## src/rtl/bitbrick_dot_acc_if.sv

```systemverilog
// bitbrick_dot_acc_if
//   Bundles the beat-input and result-output handshakes of bitbrick_dot_acc.
//   master : the producer/consumer side (activation/weight buffers feeding
//            beats in, output quantiser taking results out).
//   slave  : the dot-product engine itself.
//   Signals:
//     in_valid/in_ready/in_last : beat handshake, in_last marks end of group
//     bin, SignI, SignW         : mode for the group (sampled on first beat)
//     I, W                      : LANES 2-bit activation / weight bricks
//     out_valid/out_ready       : result handshake
//     out_data/out_count/out_sat: signed group sum, beat count, saturation
interface bitbrick_dot_acc_if #(
    parameter int LANES = 16,
    parameter int ACC_W = 24,
    parameter int CNT_W = 16
);
    logic                    in_valid;
    logic                    in_ready;
    logic                    in_last;
    logic                    bin;
    logic                    SignI;
    logic                    SignW;
    logic [2*LANES-1:0]      I;
    logic [2*LANES-1:0]      W;
    logic                    out_valid;
    logic                    out_ready;
    logic signed [ACC_W-1:0] out_data;
    logic [CNT_W-1:0]        out_count;
    logic                    out_sat;

    modport master (
        output in_valid, in_last, bin, SignI, SignW, I, W, out_ready,
        input  in_ready, out_valid, out_data, out_count, out_sat
    );

    modport slave (
        input  in_valid, in_last, bin, SignI, SignW, I, W, out_ready,
        output in_ready, out_valid, out_data, out_count, out_sat
    );
endinterface

```

## src/rtl/bitbrick_dot_acc.sv

```systemverilog
// bitbrick_dot_acc
//   Three-stage pipelined dot-product engine built from LANES 2-bit
//   bit-bricks. Each beat is either an integer 2x2-bit multiply per lane
//   (signedness chosen by SignI/SignW) or a binary XNOR/popcount over
//   2*LANES +-1 elements. Beat sums accumulate over a group ended by
//   in_last into a saturating ACC_W-bit accumulator.
//   Ports:
//     clk  : clock, rising edge
//     rstn : synchronous active-low reset
//     bus  : bitbrick_dot_acc_if slave modport (beat in, result out)
module bitbrick_dot_acc #(
    parameter int LANES = 16,
    parameter int ACC_W = 24,
    parameter int CNT_W = 16
) (
    input logic               clk,
    input logic               rstn,
    bitbrick_dot_acc_if.slave bus
);

    // Beat sum width: 5-bit lane products plus log2(LANES) growth, with one
    // spare bit so the binary-mode doubling never overflows.
    localparam int SUM_W = $clog2(LANES) + 6;
    localparam int EXT_W = ((ACC_W > SUM_W) ? ACC_W : SUM_W) + 1;

    localparam logic signed [SUM_W-1:0] BIN_OFS = SUM_W'(2 * LANES);
    localparam logic signed [ACC_W-1:0] ACC_MAX = {1'b0, {(ACC_W-1){1'b1}}};
    localparam logic signed [ACC_W-1:0] ACC_MIN = {1'b1, {(ACC_W-1){1'b0}}};

    function automatic logic signed [4:0] ext2(input logic [1:0] v, input logic s);
        ext2 = s ? {{3{v[1]}}, v} : {3'b000, v};
    endfunction

    logic en;
    logic grp_open;
    logic bin_l, signi_l, signw_l;
    logic mode_bin, mode_si, mode_sw;

    logic                    s1_valid, s1_last, s1_bin;
    logic signed [4:0]       s1_prod [LANES];
    logic signed [4:0]       prod_c  [LANES];

    logic                    s2_valid, s2_last;
    logic signed [SUM_W-1:0] s2_sum;
    logic signed [SUM_W-1:0] psum, beat_sum;

    logic signed [ACC_W-1:0] acc, acc_next;
    logic signed [EXT_W-1:0] wide_sum;
    logic [CNT_W-1:0]        cnt, cnt_next;
    logic                    sat_sticky, sat_now;

    logic                    out_valid_q, out_sat_q;
    logic signed [ACC_W-1:0] out_data_q;
    logic [CNT_W-1:0]        out_count_q;

    // The whole pipeline freezes only while a result waits for its consumer.
    assign en           = !(out_valid_q && !bus.out_ready);
    assign bus.in_ready = en;

    assign bus.out_valid = out_valid_q;
    assign bus.out_data  = out_data_q;
    assign bus.out_count = out_count_q;
    assign bus.out_sat   = out_sat_q;

    // The first beat of a group uses the live mode pins; later beats reuse
    // the values latched on that first beat.
    always_comb begin
        mode_bin = grp_open ? bin_l   : bus.bin;
        mode_si  = grp_open ? signi_l : bus.SignI;
        mode_sw  = grp_open ? signw_l : bus.SignW;
    end

    // Per-lane bit-brick: binary mode counts matching bits (0..2), integer
    // mode multiplies the extended operands; both fit a 5-bit signed lane.
    always_comb begin
        for (int k = 0; k < LANES; k++) begin
            prod_c[k] = '0;
            if (mode_bin) begin
                prod_c[k] = {4'b0000, ~(bus.I[2*k]   ^ bus.W[2*k])}
                          + {4'b0000, ~(bus.I[2*k+1] ^ bus.W[2*k+1])};
            end else begin
                prod_c[k] = ext2(bus.I[2*k +: 2], mode_si) * ext2(bus.W[2*k +: 2], mode_sw);
            end
        end
    end

    // Stage 1: capture lane products and track the group-open / mode latch.
    always_ff @(posedge clk) begin
        if (!rstn) begin
            s1_valid <= 1'b0;
            s1_last  <= 1'b0;
            s1_bin   <= 1'b0;
            s1_prod  <= '{default: '0};
            grp_open <= 1'b0;
            bin_l    <= 1'b0;
            signi_l  <= 1'b0;
            signw_l  <= 1'b0;
        end else if (en) begin
            s1_valid <= bus.in_valid;
            s1_last  <= bus.in_last;
            s1_bin   <= mode_bin;
            s1_prod  <= prod_c;
            if (bus.in_valid) begin
                if (!grp_open) begin
                    bin_l   <= bus.bin;
                    signi_l <= bus.SignI;
                    signw_l <= bus.SignW;
                end
                grp_open <= !bus.in_last;
            end
        end
    end

    // Adder tree; binary mode maps the match count onto a +-1 dot product.
    always_comb begin
        psum = '0;
        for (int k = 0; k < LANES; k++) begin
            psum = psum + SUM_W'(s1_prod[k]);
        end
        beat_sum = s1_bin ? ((psum <<< 1) - BIN_OFS) : psum;
    end

    // Stage 2: register the beat sum.
    always_ff @(posedge clk) begin
        if (!rstn) begin
            s2_valid <= 1'b0;
            s2_last  <= 1'b0;
            s2_sum   <= '0;
        end else if (en) begin
            s2_valid <= s1_valid;
            s2_last  <= s1_last;
            s2_sum   <= beat_sum;
        end
    end

    // The accumulator is zeroed whenever a group closes, so it already
    // serves as the zero base for the first beat of the next group.
    always_comb begin
        wide_sum = EXT_W'(acc) + EXT_W'(s2_sum);
        sat_now  = 1'b0;
        acc_next = wide_sum[ACC_W-1:0];
        if (wide_sum > EXT_W'(ACC_MAX)) begin
            acc_next = ACC_MAX;
            sat_now  = 1'b1;
        end else if (wide_sum < EXT_W'(ACC_MIN)) begin
            acc_next = ACC_MIN;
            sat_now  = 1'b1;
        end
        cnt_next = (cnt == '1) ? cnt : cnt + 1'b1;
    end

    // Stage 3: accumulate, and on the last beat publish the result and
    // clear group state so the next beat starts a new group immediately.
    always_ff @(posedge clk) begin
        if (!rstn) begin
            acc         <= '0;
            cnt         <= '0;
            sat_sticky  <= 1'b0;
            out_valid_q <= 1'b0;
            out_data_q  <= '0;
            out_count_q <= '0;
            out_sat_q   <= 1'b0;
        end else if (en) begin
            out_valid_q <= 1'b0;
            if (s2_valid) begin
                if (s2_last) begin
                    out_valid_q <= 1'b1;
                    out_data_q  <= acc_next;
                    out_count_q <= cnt_next;
                    out_sat_q   <= sat_sticky | sat_now;
                    acc         <= '0;
                    cnt         <= '0;
                    sat_sticky  <= 1'b0;
                end else begin
                    acc         <= acc_next;
                    cnt         <= cnt_next;
                    sat_sticky  <= sat_sticky | sat_now;
                end
            end
        end
    end

endmodule

```

## src/flat_wrapper.sv

```systemverilog
// flat-port wrapper written by rule: the top's interface ports become plain ports
module bitbrick_dot_acc_flat 
#(
    parameter int LANES = 16,
    parameter int ACC_W = 24,
    parameter int CNT_W = 16
)
  (clk, rstn, bus_in_valid, bus_in_last, bus_bin, bus_SignI, bus_SignW, bus_I, bus_W, bus_out_ready, bus_in_ready, bus_out_valid, bus_out_data, bus_out_count, bus_out_sat);
  bitbrick_dot_acc_if #(.LANES(LANES), .ACC_W(ACC_W), .CNT_W(CNT_W)) bus_i ();
  input logic clk;
  input logic rstn;
  input wire logic [$bits(bus_i.in_valid)-1:0] bus_in_valid;
  input wire logic [$bits(bus_i.in_last)-1:0] bus_in_last;
  input wire logic [$bits(bus_i.bin)-1:0] bus_bin;
  input wire logic [$bits(bus_i.SignI)-1:0] bus_SignI;
  input wire logic [$bits(bus_i.SignW)-1:0] bus_SignW;
  input wire logic [$bits(bus_i.I)-1:0] bus_I;
  input wire logic [$bits(bus_i.W)-1:0] bus_W;
  input wire logic [$bits(bus_i.out_ready)-1:0] bus_out_ready;
  output wire logic [$bits(bus_i.in_ready)-1:0] bus_in_ready;
  output wire logic [$bits(bus_i.out_valid)-1:0] bus_out_valid;
  output wire logic [$bits(bus_i.out_data)-1:0] bus_out_data;
  output wire logic [$bits(bus_i.out_count)-1:0] bus_out_count;
  output wire logic [$bits(bus_i.out_sat)-1:0] bus_out_sat;
  assign bus_i.in_valid = bus_in_valid;
  assign bus_i.in_last = bus_in_last;
  assign bus_i.bin = bus_bin;
  assign bus_i.SignI = bus_SignI;
  assign bus_i.SignW = bus_SignW;
  assign bus_i.I = bus_I;
  assign bus_i.W = bus_W;
  assign bus_i.out_ready = bus_out_ready;
  assign bus_in_ready = bus_i.in_ready;
  assign bus_out_valid = bus_i.out_valid;
  assign bus_out_data = bus_i.out_data;
  assign bus_out_count = bus_i.out_count;
  assign bus_out_sat = bus_i.out_sat;
  bitbrick_dot_acc #(.LANES(LANES), .ACC_W(ACC_W), .CNT_W(CNT_W)) u_core (.clk(clk), .rstn(rstn), .bus(bus_i));
endmodule
```

## config.mk

```make
export PLATFORM = asap7
export DESIGN_NAME = bitbrick_dot_acc_flat
export DESIGN_NICKNAME = d
export VERILOG_FILES = /design/src/rtl/bitbrick_dot_acc_if.sv /design/src/rtl/bitbrick_dot_acc.sv /design/src/flat_wrapper.sv
export SDC_FILE = /design/constraint.sdc
export NUM_CORES = 1
export LEC_CHECK = 0
export ABC_AREA = 0
export ABC_CLOCK_PERIOD_IN_PS = 806
export CAP_MARGIN = 10
export CORE_MARGIN = 1
export CORE_UTILIZATION = 30
export CORNER = BC
export DETAILED_ROUTE_END_ITERATION = 10
export DONT_BUFFER_PORTS = 1
export PLACE_DENSITY = 0.43
export RECOVER_POWER = 100
export SETUP_SLACK_MARGIN = 20.0
export SLEW_MARGIN = 15
export SYNTH_ARGS = -nofsm -noshare
export SYNTH_HDL_FRONTEND = slang
export SYNTH_SLANG_ARGS = --single-unit
```

## constraint.sdc

```tcl
# times in ps, capacitances in fF
create_clock -name clk -period 806 [get_ports clk]
set_input_delay 80.6 -clock clk [delete_from_list [all_inputs] [get_ports clk]]
set_output_delay 80.6 -clock clk [all_outputs]
set_load 2 [all_outputs]
```

Word-level counts from Yosys, hierarchy flattened --
Cells that the tools add are included.
Operators by class: muxes and demuxes 62, bitwise operators 66, $mul 16, add/sub/neg operators 34, reduce and logical (&&, ||, !) cells 7, equal/unequal tests 1, magnitude comparators 2
Operator list (number):
- two-way mux 5 bit | 48
- adder 10 x 5 -> 10 bit | 13
- multiplier 5 x 5 -> 5 bit | 16
- two-way mux 24 bit | 3
- inverter 1 bit | 33
- adder 1 x 1 -> 2 bit | 16
- two-way mux 16 bit | 2
- bitwise XOR 1 bit | 32
- adder 24 x 10 -> 25 bit | 1
- > comparator 25 x 24 -> 1 bit (second input constant) | 1
- < comparator 25 x 24 -> 1 bit (second input constant) | 1
- adder 16 x 1 -> 16 bit (second input constant) | 1
- == test 16 bit (second input constant) | 1
- two-way mux 10 bit | 1
- subtractor 10 x 7 -> 10 bit (second input constant) | 1
- two-way mux 1 bit | 8
- adder 6 x 5 -> 7 bit | 1
- adder 5 x 5 -> 6 bit | 1
- AND reduction 2 bit | 2
- logical NOT 1 bit | 3
- AND reduction 3 bit | 1
- logical AND 1 bit | 1
- OR 1 bit | 1
Word-level totals: register bits 182, logic and storage cells 221, output and inout port bits 43, bits of input ports 72

Depth between registers and ports, before layout --
Gate-level depths: netlist of run 1.
depth after elaboration 17, gate-level depth with buffers 27, gate-level depth less buffers 27

Worst setup path after synthesis of run 1 --
Ideal clock, no wire load.
path type reg2reg, from reg u_core.s1_prod[71] in the netlist's numbering, to reg u_core.s2_sum[9], required time 791.1 ps, slack 103.1 ps, path buffers 0, clock period less this slack 702.9 ps, arrival 688.0 ps, library setup time 14.9 ps, cell stages (with the launch flop) 26, cells stage by stage DFFHQNx1 FAx1 NAND2x1 FAx1 FAx1 FAx1 FAx1 INVx1 FAx1 INVx1 FAx1 INVx1 FAx1 INVx1 FAx1 INVx1 FAx1 INVx1 FAx1 MAJx2 MAJx2 XNOR2x2 OR4x1 INVx1 OR5x1 AND5x1
Between the ends: cells in the longest elaborated chain, start to end 17
Ends and longest elaborated chain:
- from (decl) | RTL line bitbrick_dot_acc.sv:40 | logic signed [4:0] s1_prod [LANES];
- from (signal assigned) | RTL line bitbrick_dot_acc.sv:102 | s1_prod <= prod_c;
- adder 5 x 5 -> 6 bit * | RTL line bitbrick_dot_acc.sv:118 | psum = psum + SUM_W'(s1_prod[k]);
- adder 6 x 5 -> 7 bit * | RTL line bitbrick_dot_acc.sv:118
- adder 10 x 5 -> 10 bit * (13 in series) | RTL line bitbrick_dot_acc.sv:118
- subtractor 10 x 7 -> 10 bit | RTL line bitbrick_dot_acc.sv:120 | beat_sum = s1_bin ? ((psum <<< 1) - BIN_OFS) : psum;
- two-way mux 10 bit * | RTL line bitbrick_dot_acc.sv:120
- to (signal assigned) | RTL line bitbrick_dot_acc.sv:132 | s2_sum <= beat_sum;
- to (decl) | RTL line bitbrick_dot_acc.sv:44 | logic signed [SUM_W-1:0] s2_sum;
Mark *: on every way between the ends. The rest lies on a longest branch, timed or not. A chain may end at the register's enable or synchronous reset.

Worst setup path after layout of run 1 --
Same ends and word-level chain as after synthesis.

==> results of run 1 <==
[layout by cell type, fill, tap and decap left out, drive strengths merged]
| master | instances |
|---|---|
| AND2 | 103 |
| AND3 | 61 |
| AND4 | 23 |
| AND5 | 4 |
| AO21 | 87 |
| AO211 | 3 |
| AO22 | 23 |
| AO221 | 11 |
| AO31 | 2 |
| AO32 | 49 |
| AOI21 | 34 |
| AOI211 | 3 |
| AOI22 | 1 |
| BUF | 24 |
| CKINVDC | 6 |
| DFFHQN | 182 |
| FA | 82 |
| INV | 300 |
| MAJ | 17 |
| NAND2 | 78 |
| NOR2 | 32 |
| NOR3 | 3 |
| OA21 | 105 |
| OA211 | 59 |
| OA22 | 5 |
| OA31 | 1 |
| OAI21 | 24 |
| OAI22 | 49 |
| OR2 | 12 |
| OR3 | 83 |
| OR4 | 17 |
| OR5 | 5 |
| XNOR2 | 102 |
| XOR2 | 34 |
[cells by family (layout without fill, tap and decap cells)]
kind of cell	Yosys count	count (layout)	share of synthesized area
adders and majority gates	99	99	0.0921
AOI/OAI and AO/OA	456	456	0.254
buffers and inverters	408	330	0.104
xor gates and xnor gates	136	136	0.106
and+or+nand+nor	421	421	0.186
DFF	182	182	0.258
[power breakdown]
part           internal (uW)  leakage [uW]  switching, uW
logic                    637         0.103            545
registers                391        0.0298           33.3
clock network            246       0.00751            168
[worst max path at each step]
| stage | depth (start not counted) | start | to |
|---|---|---|---|
| floorplan | 25 | u_core.s1_prod[71]$_SDFFE_PN0N_ | u_core.s2_sum[9]$_SDFFE_PN0N_ |
| global placement | 23 | u_core.s1_prod[71]$_SDFFE_PN0N_ | u_core.s2_sum[8]$_SDFFE_PN0N_ |
| detailed placement | 23 | u_core.s1_prod[71]$_SDFFE_PN0N_ | u_core.s2_sum[8]$_SDFFE_PN0N_ |
| CTS | 23 | u_core.s1_prod[71]$_SDFFE_PN0N_ | u_core.s2_sum[8]$_SDFFE_PN0N_ |
| global route | 23 | u_core.s1_prod[71]$_SDFFE_PN0N_ | u_core.s2_sum[8]$_SDFFE_PN0N_ |
| finish | 25 | u_core.s1_prod[71]$_SDFFE_PN0N_ | u_core.s2_sum[9]$_SDFFE_PN0N_ |
[registers in the layout, indices dropped and copies added, names as in the netlist, 10 cells and up]
name / cells
u_core.acc: 24
u_core.bus.out_count: 16
u_core.bus.out_data: 24
u_core.cnt: 16
u_core.s1_prod: 80
u_core.s2_sum: 10
[per-stage QoR]
| step | hold WS [ps] | power [uW] | cells | area (um^2) |
|---|---|---|---|---|
| after floorplan | 34.3 | 1550 | 1702 | 206 |
| after global placement | 35.2 | 1620 | 1834 | 205 |
| after detailed placement | 35.5 | 1630 | 1834 | 205 |
| after CTS | 21.8 | 2040 | 1865 | 214 |
| after global routing | 17.3 | 2100 | 1865 | 214 |
| final | 20.7 | 2020 | 1865 | 214 |
[area by class of cell]
cell class	instances	area, um^2	area share
clock inverters	10	2.33	0.0109
inverters	296	13.0	0.0607
repair buffers	3	0.219	0.00102
clock buffers	21	6.49	0.0304
multi-input cells	1112	131	0.616
flip-flops and latches	182	53.1	0.248
well taps	241	7.03	0.0329
[layer usage]
metal | part of all wire | GRT usage
M2 | 0.44 | 0.189
M3 | 0.47 | 0.149
M4 | 0.070 | 0.0263
M5 | 0.019 | 0.0150
M6 | 0 | 0
M7 | 0 | 0
==> summary.txt, run 1 <==
Outcome = finished clean
Min-delay worst type = input pin to flip-flop
Post-detail-place hpwl = 3630 um
Gr usage total = 0.0776
Layout cell share with drive strength beyond 1 = 0.297
Post-Syn Nets = 1856
Max frequency = 1350 MHz
Reg2reg setup slack = 65 ps
Rows = 96
Placer Congestion = 0.566
Clock tree buffer depth = 2
Port bufs = 0
Synth top area share = 0.258
RSZ-0062 raised after global routing = false
Root buf cell = BUFx8
Final hold vios = 0
Cell taking the most area after synthesis = DFFHQNx1
M3 WL post-DR = 2390 um
WL final = 5100 um
DRT antenna net count = 0
DR WL M4 = 357 um
Num CTS Buffers = 17
Warnings, synthesis = 1
Dominant cells by area after synthesis = DFFHQNx1 26%, FAx1 8.1%, XNOR2x2 7.7%
Worst EP arrival = 788 ps
Drt pass-1 iters = 4
Worst-margin pin slew = 239 ps
Hold path start = bus_in_last
Syn Area/Cell = 0.121 um^2
Main synth FF type = DFFHQNx1
Chip Height = 28.2 um
Largest net degree at the start of global routing = 107
FF-to-FF Start = u_core.s1_prod[71]$_SDFFE_PN0N_
Cell Pwr Density = 9460 nW/um^2
Via density = 7.62
Area growth from synthesis to layout = 3.67%
Final setup viols = 0
DR WL/cell = 2.74 um
Crit. End Element = flip-flop
H-tree levels = 4
Number of clock sinks = 182
Worst hold path depth = 1
Clk slew on worst S/H paths = 11 ps
Critical path class = flip-flop to flip-flop
Peak supply drop = 6.47 mV
Global route overflow = 0
First DRT Iteration DRCs = 360
First-pass GRT wire length = 7590 um
Distinct cell type count after synthesis = 42
Leakage = 0.140 uW
Io pins = 115
Layout Utilization = 0.315
Routed via count = 14204
Post-layout min period = 741 ps
Hold Crit Endpoint = u_core.s1_last$_SDFFE_PN0N_
Synthesis-stage register bit count = 182
Max transition margin = 0.252
Post-CTS sizing = 0
Ys async rst share = 0
Synth top cells by count = 296 x INVx1, 182 x DFFHQNx1, 108 x BUFx2, 105 x OA21x2
MaxCap Viol Count = 0
Hold buffer count at cts = 0
Post-Place Setup Slack = 59.1 ps
Die Area = 796 um^2
Top-count cell post-synth = INVx1
Skew final = 15.1 ps
Post-route clock period utilization = 0.920
Die span in x = 28.2 um
Core box area = 677 um^2
Syn Std Cell Area = 206 um^2
Syn Inst Count = 1702
DRT M2 WL = 2260 um
Post-CTS Setup Bufs = 0
Setup_tns = 0 ps
Worst path required time = 853 ps
Worst skew pair latency = 69 ps
CP Buf/Inv Count = 7
Nets = 1766
CTS tree = built
Vias in the first global route = 12675
Fillers = 3151
ANT cells = 0
Crit-path max cell delay = 60 ps
Critical Path Fanout Max = 3
Crit path top cell by count = FAx1
Slowest library cell on the worst path = FAx1
Reg2Reg Depth = 25
Count of final max-slew check failures = 0
Final setup margin = 64.7 ps
R2R Path End = u_core.s2_sum[9]$_SDFFE_PN0N_
Initial Util = 0.304
Register area share after synthesis = 0.258
DRC = 0
Setup crit start kind = flip-flop
Top delay family on crit path = adder cells
Power figures use the tool's default switching activity.
==> run 2: changes to the inputs <==
GPL_ROUTABILITY_DRIVEN = 1   (was unset)
REMOVE_ABC_BUFFERS = 1   (was unset)
==> run 2 against run 1 <==
Net effect:
- count of clock-buffer cells in the layout is 6 higher
- sequential share of layout area is 0.099 points higher
- fmax is 0.67% higher
- worst hold slack better by 8.6 ps
==> summary.txt, run 2 (synthesis results as in run 1) <==
Outcome = finished clean
Rows = 96 (unchanged)
Final setup viols = 0 (unchanged)
FF-to-FF Start = u_core.s1_prod[66]$_SDFFE_PN0N_
Area growth from synthesis to layout = 3.26%
Max transition margin = 0.320 (+0.0676)
Number of clock sinks = 182 (unchanged)
Setup_tns = 0 ps (unchanged)
Gr usage total = 0.0759 (-0.00166)
Worst-margin pin slew = 218 ps (-21.6 ps)
Crit. End Element = flip-flop
Register area = 53.1 um^2 (unchanged)
WL final = 4970 um (-2.7%)
Peak supply drop = 5.26 mV (-19%)
Worst hold path depth = 1 (unchanged)
Fin Hold WS = 29.2 ps (+8.56 ps)
Global route overflow = 0 (unchanged)
DR WL/cell = 2.66 um (-2.9%)
Post-route clock period utilization = 0.914 (-0.00609)
Vias in the first global route = 12849 (+1.4%)
Worst skew pair latency = 69 ps (about the same)
Post-CTS sizing = 0 (unchanged)
Setup crit start kind = flip-flop
Hold Crit Endpoint = u_core.s1_last$_SDFFE_PN0N_
DRC = 0 (unchanged)
Num CTS Buffers = 17 (unchanged)
Die Area = 796 um^2 (unchanged)
DRT M2 WL = 1970 um (-13%)
Reg2Reg Depth = 26 (+4.0%)
MaxCap Viol Count = 0 (unchanged)
Fillers = 3182 (+0.98%)
Placer Congestion = 0.553 (-2.3%)
Count of final max-slew check failures = 0 (unchanged)
Clk slew on worst S/H paths = 11 ps (about the same)
Layout cell share with drive strength beyond 1 = 0.298 (+0.000929)
Worst EP arrival = 786 ps (-2 ps)
Post-detail-place hpwl = 3580 um (-1.4%)
Cell Pwr Density = 9580 nW/um^2 (+1.2%)
Initial Util = 0.304 (unchanged)
Multi-input logic area = 131 um^2 (about the same)
Routed via count = 13874 (-2.3%)
Worst path required time = 855 ps (+2 ps)
First-pass GRT wire length = 7460 um (-1.8%)
Clock tree buffer depth = 2 (unchanged)
R2R Path End = u_core.s2_sum[9]$_SDFFE_PN0N_
RSZ-0062 raised after global routing = false
Largest net degree at the start of global routing = 107 (unchanged)
Critical path class = flip-flop to flip-flop
Most common library cell in the layout ignoring fill and taps = INVx1
Nets = 1772 (+0.34%)
Root buf cell = BUFx8
Reg2reg setup slack = 70 ps (+5 ps)
M3 WL post-DR = 2570 um (+7.5%)
Skew final = 13.2 ps (-1.92 ps)
Largest register by flop count = u_core.s1_prod
CTS tree = built
Drt pass-1 iters = 4 (unchanged)
H-tree levels = 4 (unchanged)
Post-layout min period = 736 ps (-4.91 ps)
Hold path start = bus_in_last
DR WL M4 = 277 um (-22%)
Leakage = 0.140 uW (about the same)
Core box area = 677 um^2 (unchanged)
Die span in x = 28.2 um (unchanged)
Min-delay worst type = input pin to flip-flop
Post-Place Setup Slack = 53.2 ps (-5.94 ps)
Final setup margin = 69.6 ps (+4.91 ps)
Chip Height = 28.2 um (unchanged)
Via density = 7.42 (-2.6%)
First DRT Iteration DRCs = 368 (+2.2%)
Hold buffer count at cts = 0 (unchanged)
Commonest non-fill, non-tap cells in the layout = 296 x INVx1, 182 x DFFHQNx1, 105 x OA21x2, 99 x AND2x2, 99 x XNOR2x2
ANT cells = 0 (unchanged)
Max FFs per register = 80 (unchanged)
Port bufs = 0 (unchanged)
Critical Path Fanout Max = 3 (unchanged)
Final hold vios = 0 (unchanged)
Top sig layer = M5
Max frequency = 1360 MHz (+0.67%)
Io pins = 115 (unchanged)
DRT antenna net count = 0 (unchanged)
==> run 2: worst max-delay path: stages, from the launching register on <==
cell      delay (ps)
DFFHQNx1          47
FAx1              34
BUFx3             18
NAND2x1           16
FAx1              52
FAx1              57
FAx1              58
FAx1              42
INVx1             16
FAx1              31
INVx1             13
FAx1              30
INVx1             13
FAx1              28
INVx1             14
FAx1              19
INVx1             12
FAx1              23
INVx1             15
FAx1              24
MAJx2             24
MAJx2             17
XNOR2x2           28
OR4x1             32
INVx1             11
OR5x1             15
AND5x1            26
==> run 2: worst max path at each step <==
stage,startpoint,to,slack (ps),cells after the start
2_1_floorplan,u_core.s1_prod[71]$_SDFFE_PN0N_,u_core.s2_sum[9]$_SDFFE_PN0N_,102,25
3_3_place_gp,u_core.s1_prod[71]$_SDFFE_PN0N_,u_core.s2_sum[8]$_SDFFE_PN0N_,57,23
3_5_place_dp,u_core.s1_prod[71]$_SDFFE_PN0N_,u_core.s2_sum[8]$_SDFFE_PN0N_,53,23
4_1_cts,u_core.s1_prod[71]$_SDFFE_PN0N_,u_core.s2_sum[8]$_SDFFE_PN0N_,53,23
5_1_grt,u_core.s1_prod[66]$_SDFFE_PN0N_,u_core.s2_sum[9]$_SDFFE_PN0N_,28,26
6_report,u_core.s1_prod[66]$_SDFFE_PN0N_,u_core.s2_sum[9]$_SDFFE_PN0N_,70,26
==> run 2: final cells by class <==
cell class                 count  area share
clock inverter                 3     0.00137
clock buffer                  27      0.0339
sequential                   182       0.249
inverter                     296      0.0609
timing repair buffer           9     0.00336
multi-input combinational   1112       0.618
tap                          241      0.0330
==> run 2: stage by stage <==
step                utilization  total power (uW)  cell area (um^2)  cells
detailed placement        0.303              1630               205   1837
finish                    0.314              2040               213   1870
CTS                       0.314              2030               213   1867
floorplan                     -              1530               198   1590
global route              0.314              2110               213   1870
global placement          0.303              1630               205   1837
==> run 2: power by group <==
part           switching (uW)  internal (uW)  total, uW
clock network             149            257        405
registers                33.6            392        425
logic                     553            654       1210
total                     735           1300       2040
==> run 2: per-layer routing <==
metal / vias to the layer above / track usage
M1: 5364 / -
M2: 7921 / 0.167
M3: 503 / 0.161
M4: 86 / 0.0193
M5: 0 / 0.0204
M6: 0 / 0
M7: - / 0
==> run 2: what timing repair did <==
action / in CTS / in global routing
hold endpoints to repair: 0 / 0
setup buffers: 0 / 3
endpoints found under the setup margin: 0 / 3
==> run 3: changes to the inputs <==
ABC_AREA = 1   (was 0)
==> run 3 against run 2 <==
Net effect:
- final area shrank 1.4%
- setup slack improved by 16 ps
- first-iteration DRC count down 31%
- clock power barely moved
- the flow now finishes with violations (capacitance limit, slew limit)
- largest power group unchanged
- sequential share of layout area up 0.35 points
==> summary.txt, run 3 <==
Min-delay worst type = input pin to flip-flop
Final hold vios = 0 (unchanged)
Largest net degree at the start of global routing = 61 (-43%)
Fin Hold WS = 22.9 ps (-6.30 ps)
Synth top cells by count = 311 x INVx1, 182 x DFFHQNx1, 139 x NAND2x1, 138 x AND2x2, 109 x XOR2x2
Register area = 53.1 um^2 (unchanged)
Layout cell share with drive strength beyond 1 = 0.243 (-0.0550)
Final setup viols = 0 (unchanged)
Top-count cell post-synth = INVx1
Post-CTS sizing = 0 (unchanged)
Internal power = 1250 uW (-4.2%)
Count of final max-slew check failures = 23 (+23)
Synth top area share = 0.266 (+0.00881)
Critical Path Fanout Max = 3 (unchanged)
Post-detail-place hpwl = 3170 um (-12%)
Cell Pwr Density = 10300 nW/um^2 (+7.2%)
ANT cells = 0 (unchanged)
Worst EP arrival = 769 ps (-16 ps)
Port bufs = 0 (unchanged)
WL final = 4380 um (-12%)
Setup_tns = 0 ps (unchanged)
Global route overflow = 0 (unchanged)
Via density = 6.84 (-7.8%)
Clk slew on worst S/H paths = 13 ps (+2 ps)
Die span in x = 27.8 um (-1.5%)
Synthesis-stage register bit count = 182 (unchanged)
Commonest non-fill, non-tap cells in the layout = 312 x INVx1, 182 x DFFHQNx1, 139 x NAND2x1, 138 x AND2x2
Fillers = 3098 (-2.6%)
H-tree levels = 4 (unchanged)
Warnings, synthesis = 1 (unchanged)
Placer Congestion = 0.542 (-2.1%)
Skew final = 14.3 ps (+1.09 ps)
Crit. End Element = flip-flop
Switching Share = 0.421 (+0.0602)
Area growth from synthesis to layout = 5.31%
Hold buffer count at cts = 0 (unchanged)
Dominant cells by area after synthesis = DFFHQNx1 27%, XOR2x2 8.8%, FAx1 8.4%
Main synth FF type = DFFHQNx1
Max frequency = 1390 MHz (+2.3%)
M3 WL post-DR = 2140 um (-17%)
Cell taking the most area after synthesis = DFFHQNx1
Number of clock sinks = 182 (unchanged)
DRT antenna net count = 0 (unchanged)
Critical path class = flip-flop to flip-flop
Outcome = complete, but fails checks
Worst path required time = 855 ps (about the same)
Syn Area/Cell = 0.122 um^2 (+0.66%)
Reg power frac = 0.194 (-0.015)
Multi-input logic area = 127 um^2 (-3.1%)
DRT M2 WL = 1840 um (-6.7%)
Switch Pwr = 907 uW (+23%)
Core box area = 659 um^2 (-2.7%)
Post-CTS Setup Bufs = 0 (unchanged)
Syn Inst Count = 1635 (-3.9%)
Post-route clock period utilization = 0.893 (-0.0204)
Failing checks = capacitance limit, slew limit
MaxCap Viol Count = 1 (+1)
Max transition margin = -0.0296 (-0.349)
Most common library cell in the layout ignoring fill and taps = INVx1
Largest register by flop count = u_core.s1_prod
DRC = 0 (unchanged)
Vias in the first global route = 11941 (-7.1%)
Clock tree buffer depth = 2 (unchanged)
Gr usage total = 0.0703 (-0.00566)
Io pins = 115 (unchanged)
CTS tree = built
Rows = 95 (-1.0%)
Distinct cell type count after synthesis = 38 (-9.5%)
Root buf cell = BUFx8
Ys async rst share = 0 (unchanged)
Combinational power share = 0.618 (+0.026)
Num CTS Buffers = 17 (unchanged)
Worst-margin pin slew = 329 ps (+112 ps)
RSZ-0062 raised after global routing = false
Chip Height = 27.8 um (-1.5%)
Worst skew pair latency = 70 ps (about the same)
Initial Util = 0.302 (-0.00196)
Placed Cells = 1817 (-1.1%)
Leakage = 0.138 uW (-1.7%)
Max FFs per register = 80 (unchanged)
Routed via count = 12653 (-8.8%)
Nets = 1752 (-1.1%)
Register area share after synthesis = 0.266 (+0.00881)
Non-Filler Instances = 1849 (-1.1%)
First DRT Iteration DRCs = 254 (-31%)
Drt pass-1 iters = 4 (unchanged)
Setup crit start kind = flip-flop
Die Area = 771 um^2 (-3.1%)
Clock power frac = 0.188 (-0.011)
Peak supply drop = 5.99 mV (+14%)
Post-layout min period = 720 ps (-16.5 ps)
Syn Std Cell Area = 199 um^2 (-3.3%)
Layout Utilization = 0.318 (+0.00415)
DR WL M4 = 231 um (-17%)
DR WL/cell = 2.37 um (-11%)
First-pass GRT wire length = 6650 um (-11%)
[run 3: changes by cell type after synthesis, sizes merged, moves of 31 or more]
cell / delta
AND2: +35
XOR2: +84
NAND2: +61
AO22: +31
BUF: -49
OAI22: -43
AND3: -34
XNOR2: -73
OA211: -50
NOR2: +55
OR3: -81
OA21: -57
AOI21: +35
[run 3: power by group through the flow]
stage | Combinational, uW | Sequential (uW) | Clock [uW]
floorplan | 1240 | 432 | 0
global placement | 1340 | 428 | 0
detailed placement | 1340 | 429 | 0
CTS | 1340 | 418 | 413
global route | 1400 | 419 | 426
finish | 1330 | 418 | 405
[run 3: kinds of logic (layout without fill, tap and decap cells)]
family          count (synthesis)  after routing  synth area share
xor+xnor                      147            147             0.119
buf+inv                       375            351            0.0940
simple gates                  430            430             0.195
compound gates                417            417             0.240
fa+ha+maj                      84             84            0.0853
flops                         182            182             0.266
[run 3: final cells by class]
class                   count  area share
multi-input cells        1078       0.607
flip-flops and latches    182       0.253
inverters                 312      0.0651
well taps                 238      0.0331
clock buffers              19      0.0285
clock inverters            13      0.0104
repair buffers              7     0.00278
[run 3: worst paths after layout]
check        cells after the start                                  from  slack (ps)                                    to
max                             27       u_core.s1_prod[66]$_SDFFE_PN0N_          86         u_core.s2_sum[8]$_SDFFE_PN0N_
min                              1                          bus_in_valid          23          u_core.s1_valid$_SDFFE_PN0N_
max reg2reg                     27       u_core.s1_prod[66]$_SDFFE_PN0N_          86         u_core.s2_sum[8]$_SDFFE_PN0N_
min reg2reg                      1  u_core.bus.out_count[7]$_SDFFE_PN0P_          35  u_core.bus.out_count[7]$_SDFFE_PN0P_
[run 3: worst max-delay path, stage by stage, from the launching register on]
cell and delay [ps]:
DFFHQNx1 45, FAx1 52, NAND2x1 29, FAx1 48, FAx1 63, FAx1 62, FAx1 40, INVx1 16
FAx1 30, INVx1 12, FAx1 31, INVx1 13, FAx1 30, INVx1 14, FAx1 19, INVx1 12
FAx1 16, INVx1 14, FAx1 17, INVx1 12, AO21x1 16, AO21x1 16, XNOR2x2 22, AND3x1 21
INVx1 6, AO21x1 14, AND2x2 15, AOI21x1 8
[run 3: per-stage QoR]
| step | cell area (um^2) | setup WS [ps] | power, uW |
|---|---|---|---|
| 5_1_grt | 210 | 45.9 | 2250 |
| 6_report | 210 | 86.0 | 2150 |
| 3_5_place_dp | 202 | 84.9 | 1770 |
| 2_1_floorplan | 194 | 134 | 1670 |
| 3_3_place_gp | 202 | 90.5 | 1760 |
| 4_1_cts | 210 | 83.6 | 2170 |
[run 3: metal layers]
metal,part of all wire,global-route usage,vias to the layer above
M7,0,0,-
M6,0,0,0
M5,0.038,0.0235,0
M4,0.053,0.0185,84
M3,0.49,0.142,397
M2,0.42,0.159,7175
M1,-,-,4997
